<file path="src/rtl/pma_rx_word_aligner_pkg.sv">
// pma_rx_pkg: comma codes, symbol width, aligner states and saturating increment
package pma_rx_pkg;
  localparam int SYM_W = 10;
  localparam logic [SYM_W-1:0] K28P5_RDN = 10'b0011111010;
  localparam logic [SYM_W-1:0] K28P5_RDP = 10'b1100000101;
  typedef enum logic [1:0] {SEARCH, SYNC, LOCKED} state_t;
  function automatic logic [3:0] sat_inc(input logic [3:0] v);
    return (v == 4'hf) ? v : v + 4'd1;
  endfunction
endpackage

</file>
<file path="src/rtl/pma_rx_word_aligner_if.sv">
// pma_rx_word_aligner_if: recovered-bit input and aligned-symbol output bundle (Disp_Err with RX_DISP_CHECK_EN)
interface pma_rx_word_aligner_if;
  import pma_rx_pkg::*;
  logic Ser_in;
  logic RxPolarity;
  logic [SYM_W-1:0] Data_out;
  logic Data_Valid;
  logic Comma_Det;
  logic Symbol_Lock;
`ifdef RX_DISP_CHECK_EN
  logic Disp_Err;
  modport master(output Ser_in, RxPolarity, input Data_out, Data_Valid, Comma_Det, Symbol_Lock, Disp_Err);
  modport slave(input Ser_in, RxPolarity, output Data_out, Data_Valid, Comma_Det, Symbol_Lock, Disp_Err);
`else
  modport master(output Ser_in, RxPolarity, input Data_out, Data_Valid, Comma_Det, Symbol_Lock);
  modport slave(input Ser_in, RxPolarity, output Data_out, Data_Valid, Comma_Det, Symbol_Lock);
`endif
endinterface

</file>
<file path="src/rtl/pma_rx_word_aligner_comma_detect.sv">
// pma_comma_detect: hit[0] when w is K28.5 RD-, hit[1] when w is K28.5 RD+ (match = |hit, comma RD = hit[1])
module pma_comma_detect
  import pma_rx_pkg::*;
(
  input  logic [SYM_W-1:0] w,
  output logic [1:0]       hit
);
  assign hit = {w == K28P5_RDP, w == K28P5_RDN};
endmodule

</file>
<file path="src/rtl/pma_rx_word_aligner.sv">
// pma_rx_word_aligner: K28.5 comma word aligner for the recovered bit stream (optional RX_DISP_CHECK_EN)
module pma_rx_word_aligner
  import pma_rx_pkg::*;
#(
  parameter int DATA_WIDTH = 10,
  parameter int LOCK_CNT   = 3,
  parameter int UNLOCK_CNT = 4
) (
  input logic Bit_Rate_Clk,
  input logic Rst,
  pma_rx_word_aligner_if.slave rx
);
  state_t state_q, state_d;
  logic [DATA_WIDTH-1:0] w_q, w_d, dout_q, dout_d;
  logic [3:0] ph_q, ph_d, good_q, good_d, bad_q, bad_d;
  logic dv_q, dv_d, cd_q, cd_d, lock_q, lock_d;
  logic [1:0] hit;
  logic match, boundary, emit, realign;
  pma_comma_detect u_det (.w(w_q), .hit(hit));
  assign match = |hit;
  assign boundary = ph_q == 4'd9;
  always_comb begin
    state_d = state_q;
    good_d = good_q;
    bad_d = bad_q;
    emit = 1'b0;
    realign = 1'b0;
    case (state_q)
      SEARCH: realign = match;
      SYNC: begin
        emit = boundary;
        bad_d = 4'd0;
        good_d = (match && boundary) ? sat_inc(good_q) : good_q;
        state_d = (match && boundary && sat_inc(good_q) >= 4'(LOCK_CNT)) ? LOCKED : SYNC;
        realign = match && !boundary;
      end
      LOCKED: begin
        emit = boundary;
        bad_d = (match && boundary) ? 4'd0 : match ? sat_inc(bad_q) : bad_q;
        realign = match && !boundary && sat_inc(bad_q) >= 4'(UNLOCK_CNT);
      end
      default: state_d = SEARCH;
    endcase
    if (realign) begin
      emit = 1'b1;
      good_d = 4'd1;
      bad_d = 4'd0;
      state_d = (LOCK_CNT == 1) ? LOCKED : SYNC;
    end
    w_d = {w_q[DATA_WIDTH-2:0], rx.Ser_in ^ rx.RxPolarity};
    ph_d = (realign || boundary) ? 4'd0 : ph_q + 4'd1;
    dout_d = emit ? w_q : dout_q;
    dv_d = emit;
    cd_d = emit && match;
    lock_d = state_d == LOCKED;
  end
  always_ff @(posedge Bit_Rate_Clk) begin
    if (Rst) begin
      state_q <= SEARCH;
      w_q <= '0;
      dout_q <= '0;
      ph_q <= 4'd0;
      good_q <= 4'd0;
      bad_q <= 4'd0;
      dv_q <= 1'b0;
      cd_q <= 1'b0;
      lock_q <= 1'b0;
    end else begin
      state_q <= state_d;
      w_q <= w_d;
      dout_q <= dout_d;
      ph_q <= ph_d;
      good_q <= good_d;
      bad_q <= bad_d;
      dv_q <= dv_d;
      cd_q <= cd_d;
      lock_q <= lock_d;
    end
  end
  assign rx.Data_out = dout_q;
  assign rx.Data_Valid = dv_q;
  assign rx.Comma_Det = cd_q;
  assign rx.Symbol_Lock = lock_q;
`ifdef RX_DISP_CHECK_EN
  logic rd_q, rd_d, de_q, de_d, rd_in;
  logic [3:0] ones;
  always_comb begin
    ones = 4'd0;
    for (int i = 0; i < DATA_WIDTH; i++) ones = ones + 4'(w_q[i]);
    rd_in = realign ? hit[1] : rd_q;
    de_d = emit && !(ones == 4'd5 || (ones == 4'd6 && !rd_in) || (ones == 4'd4 && rd_in));
    rd_d = !emit ? rd_q : (ones > 4'd5) ? 1'b1 : (ones < 4'd5) ? 1'b0 : rd_in;
  end
  always_ff @(posedge Bit_Rate_Clk) begin
    if (Rst) begin
      rd_q <= 1'b0;
      de_q <= 1'b0;
    end else begin
      rd_q <= rd_d;
      de_q <= de_d;
    end
  end
  assign rx.Disp_Err = de_q;
`endif
endmodule

</file>
<file path="src/flat_wrapper.sv">
// flat-port wrapper written by rule: the top's interface ports become plain ports
module pma_rx_word_aligner_flat import pma_rx_pkg::*;
#(
  parameter int DATA_WIDTH = 10,
  parameter int LOCK_CNT   = 3,
  parameter int UNLOCK_CNT = 4
)
  (Bit_Rate_Clk, Rst, rx_Ser_in, rx_RxPolarity, rx_Data_out, rx_Data_Valid, rx_Comma_Det, rx_Symbol_Lock);
  pma_rx_word_aligner_if rx_i ();
  input logic Bit_Rate_Clk;
  input logic Rst;
  input wire logic [$bits(rx_i.Ser_in)-1:0] rx_Ser_in;
  input wire logic [$bits(rx_i.RxPolarity)-1:0] rx_RxPolarity;
  output wire logic [$bits(rx_i.Data_out)-1:0] rx_Data_out;
  output wire logic [$bits(rx_i.Data_Valid)-1:0] rx_Data_Valid;
  output wire logic [$bits(rx_i.Comma_Det)-1:0] rx_Comma_Det;
  output wire logic [$bits(rx_i.Symbol_Lock)-1:0] rx_Symbol_Lock;
  assign rx_i.Ser_in = rx_Ser_in;
  assign rx_i.RxPolarity = rx_RxPolarity;
  assign rx_Data_out = rx_i.Data_out;
  assign rx_Data_Valid = rx_i.Data_Valid;
  assign rx_Comma_Det = rx_i.Comma_Det;
  assign rx_Symbol_Lock = rx_i.Symbol_Lock;
  pma_rx_word_aligner #(.DATA_WIDTH(DATA_WIDTH), .LOCK_CNT(LOCK_CNT), .UNLOCK_CNT(UNLOCK_CNT)) u_core (.Bit_Rate_Clk(Bit_Rate_Clk), .Rst(Rst), .rx(rx_i));
endmodule
</file>
<file path="config.mk">
export PLATFORM = asap7
export DESIGN_NAME = pma_rx_word_aligner_flat
export DESIGN_NICKNAME = d
export VERILOG_FILES = /design/src/rtl/pma_rx_word_aligner_pkg.sv /design/src/rtl/pma_rx_word_aligner_if.sv /design/src/rtl/pma_rx_word_aligner_comma_detect.sv /design/src/rtl/pma_rx_word_aligner.sv /design/src/flat_wrapper.sv
export SDC_FILE = /design/constraint.sdc
export NUM_CORES = 1
export LEC_CHECK = 0
export BUFFER_PORTS_ARGS = -buffer_cell BUFx2_ASAP7_75t_R
export CORE_ASPECT_RATIO = 1.4
export CORE_MARGIN = 1.2
export CORE_UTILIZATION = 40
export CORNER = BC
export CTS_BUF_LIST = BUFx8_ASAP7_75t_R
export CTS_CLUSTER_SIZE = 24
export DETAILED_ROUTE_END_ITERATION = 6
export HOLD_SLACK_MARGIN = 10.0
export PLACE_DENSITY = 0.61
export SKIP_LAST_GASP = 1
export SLEW_MARGIN = 40
export SYNTH_ARGS = -nofsm -noshare
export SYNTH_HDL_FRONTEND = slang
export SYNTH_HIERARCHICAL = 1
export SYNTH_MINIMUM_KEEP_SIZE = 0
export SYNTH_SLANG_ARGS = --single-unit
</file>
<file path="constraint.sdc">
# times in ps, capacitances in fF
create_clock -name Bit_Rate_Clk -period 375 [get_ports Bit_Rate_Clk]
set_input_delay 56.25 -clock Bit_Rate_Clk [delete_from_list [all_inputs] [get_ports Bit_Rate_Clk]]
set_output_delay 56.25 -clock Bit_Rate_Clk [all_outputs]
set_load 1 [all_outputs]
</file>
After elaboration in Yosys (flattened, before gate mapping)
Index checks and enable logic that the tools add are counted.
Cells by class
  $add $sub $neg: 3
  magnitude comparators: 2
  equal/unequal tests: 9
  muxes and demuxes: 14
  bitwise logic cells: 1
  reductions and logical operators: 19
Operator list (number)
  $mux W4: 4
  $add A4 B1 Y4 const B: 3
  $eq A4 B4 Y1 const B: 3
  $eq A10 B10 Y1 const B: 1
  $eq A10 B8 Y1 const B: 1
  $reduce_or A2 Y1: 5
  $pmux W4 S2: 1
  $reduce_and A2 Y1: 3
  $reduce_bool A2 Y1: 3
  $logic_and A1 B1 Y1: 5
  $mux W1: 5
  $eq A2 B2 Y1 const B: 2
  $ge A4 B2 Y1 const B: 1
  $ge A4 B3 Y1 const B: 1
  $mux W2: 2
  $pmux W2 S2: 1
  $ne A3 B1 Y1 const B: 1
  $pmux W1 S3: 1
  $eq A2 B1 Y1 const B: 1
  $logic_not A2 Y1: 1
  $logic_not A1 Y1: 1
  $logic_or A1 B1 Y1: 1
  $xor A1 B1 Y1: 1
Storage, ports and cells
  register bits: 37
  bits of input ports: 4
  output and inout port bits: 13

Logic depth before layout (Yosys ltp)
Gate-level depths: netlist (run 1).
  depth in word-level cells: 8
  depth in mapped cells: 10
  gate-level depth less buffers: 9

Hierarchy
Netlist (run 1), hierarchy kept.
By module, submodules not included
  pma_rx_word_aligner: instances 1, cells an instance 188, area an instance 23.474 sq um
  pma_comma_detect: instances 1, cells an instance 10, area an instance 0.860 sq um

Worst setup path before layout (run 1)
Ideal clock, no wire load.
  path kind: register to register
  from: reg u_core.w_q[0]
  to: reg u_core.dout_q[9], in the netlist u_core/rx.Data_out[9]
  arrival time: 230.7 ps
  required time: 364.9 ps
  setup slack: 134.2 ps
  cell stages (with the launch flop): 11
  period minus slack after synthesis: 240.8 ps
  path through: DFFHQNx1 > INVx1 > NOR2x1 > AND5x1 > AND4x2 > NOR2x1 > AO21x1 > AO21x2 > BUFx6f > OR3x1 > OA211x2
On the way
  longest elaborated chain between the ends: 6
Ends and longest elaborated chain
  start, declared: line pma_rx_word_aligner.sv:14  | logic [DATA_WIDTH-1:0] w_q, w_d, dout_q, dout_d;
  start signal, assigned: line pma_rx_word_aligner.sv:70  | w_q <= w_d;
  $eq A10 B8 Y1 (*): line pma_rx_word_aligner_comma_detect.sv:8  | assign hit = {w == K28P5_RDP, w == K28P5_RDN};
  via u_core.hit[0]: line pma_rx_word_aligner.sv:17  | logic [1:0] hit;
  $reduce_or A2 Y1 (*): line pma_rx_word_aligner.sv:20  | assign match = |hit;
  $logic_and A1 B1 Y1: line pma_rx_word_aligner.sv:35, pma_rx_word_aligner.sv:40
  $logic_and A1 B1 Y1: line pma_rx_word_aligner.sv:40  | realign = match && !boundary && sat_inc(bad_q) >= 4'(UNLOCK_CNT);
  $pmux W1 S3 (*): line pma_rx_word_aligner.sv:28  | case (state_q)
  $mux W1 (*): line pma_rx_word_aligner.sv:44  | if (realign) begin
  end signal, assigned: line pma_rx_word_aligner.sv:71  | dout_q <= dout_d;
  end, declared: line pma_rx_word_aligner.sv:14
Mark *: on every way through the listed nets, which the timed path passes. The rest lies on a longest branch.
A chain may end at the register's enable or synchronous reset.

Final worst setup path (run 1)
Same ends and word-level chain as after synthesis.

==> results of run 1 <==
-- power groups by stage --
stage                     sequential, W  combinational [W]  clock, W
after detailed placement       0.000154          0.0000113         0
after CTS                      0.000150          0.0000113  0.000134
after global routing           0.000150          0.0000118  0.000139
final                          0.000150          0.0000112  0.000132
after global placement         0.000154          0.0000112         0
after floorplan                0.000154          0.0000100         0
-- cells in the mapped netlist --
cell      count  share of area [%]
OR3x2         1               0.42
BUFx6f        1               0.60
XOR2x2        2                1.3
OR2x2         4                1.4
AOI211x1      2                1.4
OA211x2      12                5.8
AND4x1        1               0.42
AO21x2        1               0.42
OAI21x1       1               0.48
OR4x1         3                1.3
AOI21x1       6                2.9
INVx3         1               0.30
OA21x2        2               0.84
AND2x2        9                3.2
NAND2x1       7                2.5
INVx1        36                6.5
AND4x2        3                1.4
OR5x1         2               0.96
NOR2x1       17                6.1
OR4x2         1               0.48
AO21x1       21                7.5
OR3x1         9                3.2
AND5x1        2               0.96
BUFx2         3               0.90
AO22x1        1               0.54
INVx2         1               0.24
DFFHQNx1     36                 43
AND3x1        9                3.2
BUFx3         4                1.4
-- through the flow --
step                util [%]  hold WS (ps)  cells  total power (W)  setup WS (ps)
floorplan                  -          36.9    198         0.000164            134
global placement        45.9          38.5    272         0.000165            114
detailed placement      45.9          38.4    272         0.000165            112
CTS                     48.0          37.9    279         0.000295            117
global route            48.0          39.4    279         0.000300            108
finish                  48.0          37.8    279         0.000293            116
-- per-layer routing --
layer  up-vias  wire length [um]
M1         684                 -
M7           -                 0
M4          14                25
M5           0                13
M2         842               142
M6           0                 0
M3          65               212
-- registers in the layout (all words and copies together) (netlist names) --
name and cells:
u_core/bad_q 4, u_core/good_q 4, u_core/ph_q 4, u_core/rx.Comma_Det 1, u_core/rx.Data_Valid 1, u_core/rx.Data_out 10
u_core/state_q 2, u_core/w_q 10
-- final timing paths --
check / start / end / cells after the start
hold / removal: u_core/w_q[0] / u_core/w_q[1] / 1
setup / recovery: u_core/w_q[0] / u_core/rx.Data_out[9] / 9
hold reg to reg: u_core/w_q[0] / u_core/w_q[1] / 1
setup reg to reg: u_core/w_q[0] / u_core/rx.Data_out[9] / 9
-- layout make-up --
cell class / instances / area share (%)
clock buffer: 7 / 4.38
inverter: 38 / 6.11
multi-input combinational: 116 / 40.9
sequential: 36 / 37.6
tap: 66 / 6.89
timing repair buffer: 16 / 4.18
-- cell families after synthesis --
group | synth area share [%]
AND/OR/NAND/NOR | 25.7
buffers and inverters | 9.95
XOR/XNOR | 1.32
AO/OA/AOI/OAI | 19.9
flip-flops | 43.1
-- critical path, stage by stage (launching register included) --
cell and delay (ps):
DFFHQNx1 40, INVx1 11, NOR2x1 9, AND5x1 30, AND4x2 28, NOR2x1 20, AO21x1 21, AO21x2 28
NOR2x1 34, OA211x2 29
==> metrics.md, run 1 <==
| Metric | Value |
|---|---|
| Final Hold Fails | `0` |
| Sequential share of power | `51.2%` |
| First-pass GRT wire length | `670 um` |
| Pin count of the biggest net entering global routing | `15` |
| Status | `complete, no violations` |
| M4 GRT Util | `1.80%` |
| Rows | `33` |
| Relative slew slack | `80.5%` |
| VDD IR max | `2.24 mV` |
| Final wirelength | `394 um` |
| Hold WC Path Type | `reg -> reg` |
| Switching share of power | `19.1%` |
| Comb power frac | `3.8%` |
| Hpwl dp | `302 um` |
| Endpoints failing setup | `0` |
| Tmin final | `259 ps` |
| IO Pins | `17` |
| Max_cap viols | `0` |
| Setup repair after global routing missed its margin | `false` |
| Die Ht | `11.6 um` |
| Max Clk Rate | `3.87 GHz` |
| Syn Area/Cell | `0.123 um2` |
| Commonest cells after routing, fill and taps aside | `36 x INVx1, 36 x DFFHQNx1, 21 x AO21x1, 17 x NOR2x1, 16 x BUFx2` |
| Final slew viol count | `0` |
| Final nets | `217` |
| ANT nets after route | `0` |
| M3 Track Usage GR | `10.3%` |
| Fin crit share | `69.0%` |
| First DRT Iteration DRCs | `43` |
| Gr usage total | `5.02%` |
| WS Path Type | `reg -> reg` |
| # DRC | `0` |
| Seq/Total Area, Yosys | `43.1%` |
| Clock Latency Late Sink | `36 ps` |
| Area Overhead vs Synth | `14.8%` |
| Post-DP Area | `26.7 um2` |
| Power per cell area | `10500 nW/um2` |
| Clock transition at path regs | `11 ps` |
| Post-Syn Area | `24.3 um2` |
| CTS Hold Buffers Added | `0` |
| Routability cong. | `0.495` |
| Flop2flop setup slack | `116 ps` |
| Leak Pwr | `17.8 nW` |
| Vias per cell | `5.75` |
| Worst setup SP type | `flip-flop` |
| CTS Buf Count | `5` |
| Data required time of the worst path | `403 ps` |
| Diodes inserted | `0` |
| GRT busiest layer | `M3` |
| Initial Utilization | `41.8%` |
| GR Util M2 | `10.2%` |
| Yosys warning count | `34` |
| Routed vias | `1605` |
| Max clock buf depth | `2` |
| Syn Nets | `202` |
| Port bufs | `16` |
| Post-CTS setup repair buffer count | `0` |
| Synth unique cells | `29` |
| Max FO, Critical Path | `12` |
| CTS tree | `done` |
| Root buf cell | `BUFx8` |
| Wirelength per Cell | `1.41 um` |
| Post_cts resized | `0` |
| Setup TNS | `0 ps` |
| Gr ovfl total | `0` |
| Mapped Cells | `198` |
| CTS Sinks | `36` |
| Pint | `0.000237 W` |
| Register area | `10.5 um2` |
| Fill cells | `311` |
| Multi-input gate area | `11.4 um2` |
| Fraction of layout cells with a size suffix above 1 | `28.2%` |
| Core Box Area | `58.2 um2` |
| Finished Cell Area | `27.9 um2` |
| Worst Path Arrival | `287 ps` |
| FF+latch count, synth | `36` |
| Die Wd | `8.99 um` |
| H-tree Lvls | `2` |
| Clock power frac | `45.0%` |
| Worst-Margin Slew | `62.3 ps` |
| Sw Pwr | `0.0000558 W` |
| Clk_skew | `1.71 ps` |
| Worst Setup End Kind | `flip-flop` |
| Die area | `105 um2` |
| Drt pass-1 iters | `3` |
| Vias in the first global route | `1541` |
No activity file was read; power rests on OpenSTA's default activity.
==> run 2, diff against run 1 <==
clock period = 239 ps   (was 375 ps; I/O delays follow)
==> metrics.md, run 2 (synthesis gave the netlist of run 1 again) <==
| Metric | Value |
|---|---|
| Final non-filler cell total | `285 (+2.2%)` |
| Clk_skew | `2.05 ps (+0.340 ps)` |
| Fin util | `48.7% (+0.73 points)` |
| Wirelength per Cell | `1.32 um (-6.8%)` |
| Tmin final | `234 ps (-24.7 ps)` |
| Worst setup SP type | `flip-flop` |
| Clock Latency Late Sink | `36 ps (about the same)` |
| Die Ht | `11.6 um (unchanged)` |
| Final slew viol count | `0 (unchanged)` |
| Routed vias | `1579 (-1.6%)` |
| Area Overhead vs Synth | `16.5%` |
| Setup TNS | `0 ps (unchanged)` |
| Fin crit share | `97.9% (+29 points)` |
| CP Capture Point | `u_core/rx.Data_out[1]` |
| Max_cap viols | `0 (unchanged)` |
| Worst Path Arrival | `268 ps (-19 ps)` |
| Core Box Area | `58.2 um2 (unchanged)` |
| Power per cell area | `15500 nW/um2 (+48%)` |
| Final wirelength | `375 um (-4.8%)` |
| First-pass GRT wire length | `653 um (-2.5%)` |
| # DRC | `0 (unchanged)` |
| Setup repair after global routing missed its margin | `true` |
| Commonest cells after routing, fill and taps aside | `36 x INVx1, 36 x DFFHQNx1, 21 x AO21x1, 16 x BUFx2, 15 x NOR2x1` |
| Multi-input gate area | `11.5 um2 (+1.0%)` |
| Die area | `105 um2 (unchanged)` |
| Port bufs | `16 (unchanged)` |
| Clock transition at path regs | `12 ps (about the same)` |
| CTS Sinks | `36 (unchanged)` |
| Post-CTS setup repair buffer count | `0 (unchanged)` |
| IO Pins | `17 (unchanged)` |
| Vias per cell | `5.54 (-3.7%)` |
| Max clock buf depth | `2 (unchanged)` |
| Hpwl dp | `289 um (-4.5%)` |
| Relative slew slack | `80.6% (about the same)` |
| VDD IR max | `3.99 mV (+78%)` |
| Max FO, Critical Path | `6 (-6)` |
| Cell count after placement | `277 (+1.8%)` |
| First DRT Iteration DRCs | `71 (+65%)` |
| Gr usage total | `4.89% (-0.13 points)` |
| Final Hold Fails | `0 (unchanged)` |
| Vias in the first global route | `1514 (-1.8%)` |
| Flop2flop setup slack | `5 ps (-111 ps)` |
| Endpoints failing setup | `0 (unchanged)` |
| Initial Utilization | `41.8% (unchanged)` |
| Final nets | `222 (+2.3%)` |
| Reg-to-reg endpoint | `u_core/rx.Data_out[1]` |
| Status | `complete, no violations` |
| Routability cong. | `0.489 (-1.1%)` |
| R2r worst-path depth | `10 (+1)` |
| ANT nets after route | `0 (unchanged)` |
| Register area | `10.5 um2 (unchanged)` |
| Rows | `33 (unchanged)` |
| Hold Crit Depth | `2 (+1)` |
| WS Path Type | `reg -> reg` |
| CTS tree | `done` |
| H-tree Lvls | `2 (unchanged)` |
| CTS Buf Count | `5 (unchanged)` |
| Worst-Margin Slew | `62.2 ps (-0.0848 ps)` |
| Leak Pwr | `18.3 nW (+3.0%)` |
| Diodes inserted | `0 (unchanged)` |
| Data required time of the worst path | `273 ps (-131 ps)` |
| Drt pass-1 iters | `3 (unchanged)` |
| Critical Path Start | `u_core/w_q[0]` |
| Hold WC Path Type | `in -> reg` |
| Pin count of the biggest net entering global routing | `15 (unchanged)` |
| Gr ovfl total | `0 (unchanged)` |
| Max Clk Rate | `4.27 GHz (+11%)` |
| Worst hold margin | `22.5 ps (-15.4 ps)` |
| Fill cells | `315 (+1.3%)` |
| Root buf cell | `BUFx8` |
| Fraction of layout cells with a size suffix above 1 | `31.1% (+2.9 points)` |
| Power Total | `0.000439 W (+50%)` |
| Die Wd | `8.99 um (unchanged)` |
| Worst Setup End Kind | `flip-flop` |
| R2R Path Start | `u_core/w_q[0]` |
==> run 2: power breakdown <==
group          leakage [nW]  switching (W)  internal [W]
sequential             5.92     0.00000300      0.000231
clock                 0.908      0.0000852      0.000101
combinational          11.5      0.0000103    0.00000902
total                  18.3      0.0000985      0.000341
==> run 2: cell type report <==
class                           count  share of cell area [%]
Multi-Input combinational cell    116                    40.7
Sequential cell                    36                    37.0
Tap cell                           66                    6.79
Inverter                           38                    6.02
Timing Repair Buffer               21                    5.66
Clock buffer                        5                    3.08
Clock inverter                      3                   0.771
==> run 2: metal layers <==
metal,vias to the layer above,GRT usage (%),wire [um]
M1,695,-,-
M2,821,9.95,151
M3,50,9.62,183
M4,13,2.00,25
M5,0,2.32,14
M6,0,0,0
M7,-,0,0
==> run 2: worst min-delay path by stage <==
stage                  start                 to
2_1_floorplan            Rst      u_core/w_q[8]
3_3_place_gp   u_core/w_q[2]      u_core/w_q[3]
3_5_place_dp   u_core/w_q[2]      u_core/w_q[3]
4_1_cts                  Rst  u_core/state_q[0]
5_1_grt                  Rst   u_core/good_q[0]
6_report                 Rst  u_core/state_q[0]
==> run 2: worst max-delay path, cell delays in order (launching register included) <==
cell and delay [ps]:
DFFHQNx1 40, INVx1 11, NOR2x1 8, AND5x1 30
AND4x2 30, NOR2x2 10, BUFx3 17, AO21x2 25
BUFx3 19, OA211x2 23, AO21x1 16
==> run 2: what timing repair did <==
item	in CTS	in global routing
hold buffers	0	0
resized for setup	0	1
endpoints found under the setup margin	0	3
==> run 2: through the flow <==
stage                     area, um2  setup WS, ps
final                          28.4          5.08
after global placement         27.2         -1.55
after CTS                      28.3          1.10
after detailed placement       27.2         -3.85
after floorplan                24.4          2.94
after global routing           28.4         -1.53
==> run 3, diff against run 2 <==
ABC_AREA = 1   (was unset)
==> metrics.md, run 3 <==
| Metric | Value |
|---|---|
| Yosys warning count | `34 (unchanged)` |
| Mapped Cells | `214 (+8.1%)` |
| # DRC | `0 (unchanged)` |
| Worst Path Arrival | `246 ps (-21 ps)` |
| CTS tree | `done` |
| Hpwl dp | `314 um (+8.6%)` |
| R2r worst-path depth | `11 (+1)` |
| Max clock buf depth | `2 (unchanged)` |
| Hold Crit Depth | `2 (unchanged)` |
| Fin util | `47.9% (-0.81 points)` |
| Dpl ws | `15.4 ps (+19.2 ps)` |
| Vias per cell | `5.09 (-8.1%)` |
| Worst setup SP type | `flip-flop` |
| FF+latch count, synth | `36 (unchanged)` |
| Top cells by count, synth | `50 x NOR2x1, 39 x INVx1, 36 x DFFHQNx1` |
| Final nets | `241 (+8.6%)` |
| Die Wd | `9.31 um (+3.5%)` |
| Tmin final | `220 ps (-13.5 ps)` |
| Pin count of the biggest net entering global routing | `14 (-1)` |
| Final Hold Fails | `0 (unchanged)` |
| Syn Nets | `218 (+7.9%)` |
| First-pass GRT wire length | `683 um (+4.6%)` |
| Leak Pwr | `18.9 nW (+3.0%)` |
| VDD IR max | `4.16 mV (+4.3%)` |
| CTS Buf Count | `5 (unchanged)` |
| Port bufs | `16 (unchanged)` |
| Cell taking the most area after synthesis | `DFFHQNx1` |
| Seq/Total Area, Yosys | `39.3% (-3.8 points)` |
| Root buf cell | `BUFx8` |
| Routed vias | `1568 (-0.70%)` |
| Synth unique cells | `26 (-10%)` |
| First DRT Iteration DRCs | `5 (-93%)` |
| Die area | `112 um2 (+7.4%)` |
| Routability cong. | `0.524 (+7.2%)` |
| Data required time of the worst path | `265 ps (-8 ps)` |
| Area Overhead vs Synth | `16.2%` |
| Fin crit share | `92.2% (-5.7 points)` |
| Clock Latency Late Sink | `37 ps (about the same)` |
| Commonest cells after routing, fill and taps aside | `50 x NOR2x1, 39 x INVx1, 36 x DFFHQNx1, 18 x OAI21x1, 16 x BUFx2` |
| Final slew viol count | `0 (unchanged)` |
| Gr ovfl total | `0 (unchanged)` |
| Status | `complete, no violations` |
| Syn Area/Cell | `0.125 um2 (+1.6%)` |
| Post-CTS setup repair buffer count | `0 (unchanged)` |
| Worst-Margin Slew | `81.0 ps (+18.8 ps)` |
| Relative slew slack | `74.7% (-5.9 points)` |
| CTS Sinks | `36 (unchanged)` |
| Wirelength per Cell | `1.26 um (-4.5%)` |
| ANT nets after route | `0 (unchanged)` |
| Max_cap viols | `0 (unchanged)` |
| Ys async rst share | `0% (unchanged)` |
| Prevailing post-synth register cell | `DFFHQNx1` |
| CTS Hold Buffers Added | `0 (unchanged)` |
| Final WS setup | `18.6 ps (+13.5 ps)` |
| Cell with the most instances after synthesis | `NOR2x1` |
| Drt pass-1 iters | `4 (+1)` |
| Clk_skew | `2.29 ps (+0.237 ps)` |
| WS Path Type | `reg -> reg` |
| Power per cell area | `15000 nW/um2 (-3.0%)` |
| Fraction of layout cells with a size suffix above 1 | `22.7% (-8.4 points)` |
| Top cells by area, synth | `DFFHQNx1 39%, NOR2x1 16%, OAI21x1 7.9%, INVx1 6.4%, AOI21x1 5.2%` |
| Die Ht | `12.1 um (+3.8%)` |
| Hold WC Path Type | `in -> reg` |
| Core Box Area | `64.8 um2 (+11%)` |
| Flop2flop setup slack | `19 ps (+14 ps)` |
| Clock transition at path regs | `13 ps (about the same)` |
| H-tree Lvls | `2 (unchanged)` |
| Max FO, Critical Path | `5 (-1)` |
| Post_cts resized | `0 (unchanged)` |
| Max Clk Rate | `4.54 GHz (+6.1%)` |
| Rows | `35 (+6.1%)` |
| Endpoints failing setup | `0 (unchanged)` |
| Fill cells | `365 (+16%)` |
| Synth top area share | `39.3% (-3.8 points)` |
| Setup TNS | `0 ps (unchanged)` |
| Most common cell after layout, fill and taps aside | `NOR2x1` |
| Setup repair after global routing missed its margin | `false` |
| Gr usage total | `4.73% (-0.16 points)` |
| Initial Utilization | `41.2% (-0.58 points)` |
| Vias in the first global route | `1631 (+7.7%)` |
| Diodes inserted | `0 (unchanged)` |
| Post-Syn Area | `26.7 um2 (+9.8%)` |
| Worst Setup End Kind | `flip-flop` |
| IO Pins | `17 (unchanged)` |
| Final wirelength | `387 um (+3.2%)` |
## run 3: routing by layer
metal / part of all wire (%) / wire, um / global-route usage, %
M2: 36 / 138 / 8.26
M6: 0 / 0 / 0
M7: 0 / 0 / 0
M3: 56 / 215 / 10.6
M5: 4.1 / 16 / 2.29
M4: 4.4 / 17 / 1.70
## run 3: logic make-up (layout without fill, tap and decap cells)
| family | count (synthesis) | after routing | synth area share (%) |
|---|---|---|---|
| buffers and inverters | 48 | 72 | 9.44 |
| AND/OR/NAND/NOR | 86 | 86 | 31.7 |
| XOR/XNOR | 6 | 6 | 3.60 |
| flip-flops | 36 | 36 | 39.3 |
| AO/OA/AOI/OAI | 38 | 38 | 15.9 |
## run 3: cell type report
class                   instances  area [um2]  area share [%]
repair buffers                 22        1.69            5.45
well taps                      70        2.04            6.58
clock inverters                 2       0.175           0.564
inverters                      42        1.90            6.11
clock buffers                   6        1.05            3.38
flip-flops and latches         36        10.5            33.8
multi-input cells             130        13.7            44.1
## run 3: path summary, 6_finish.rpt
path | start | endpoint
min reg2reg | u_core/w_q[7] | u_core/w_q[8]
max reg2reg | u_core/w_q[5] | u_core/good_q[0]
min | rx_RxPolarity | u_core/w_q[0]
max | u_core/w_q[5] | u_core/good_q[0]
## run 3: critical path: stages, from the launching register on
cell	delay [ps]
DFFHQNx1	42
INVx1	16
NAND2x1	15
NOR2x1	9
NAND2x1	10
NOR2x1	9
NOR2x1	14
INVx1	16
NAND2x1	20
NOR2x1	22
XOR2x2	26
AOI21x1	8
## run 3: power breakdown
group | switching (W) | leakage [nW] | total, W | internal, W
combinational | 0.0000168 | 11.9 | 0.0000273 | 0.0000104
clock | 0.0000866 | 1.04 | 0.000205 | 0.000118
sequential | 0.00000337 | 5.92 | 0.000234 | 0.000231
total | 0.000107 | 18.9 | 0.000467 | 0.000360
## run 3: stage by stage
stage,power [W],instance area (um2),instances,hold slack (ps)
2_1_floorplan,0.000266,26.7,214,35.8
3_3_place_gp,0.000269,29.8,300,37.1
3_5_place_dp,0.000269,29.8,300,37.2
4_1_cts,0.000470,31.0,308,16.0
5_1_grt,0.000479,31.0,308,16.0
6_report,0.000467,31.0,308,16.4
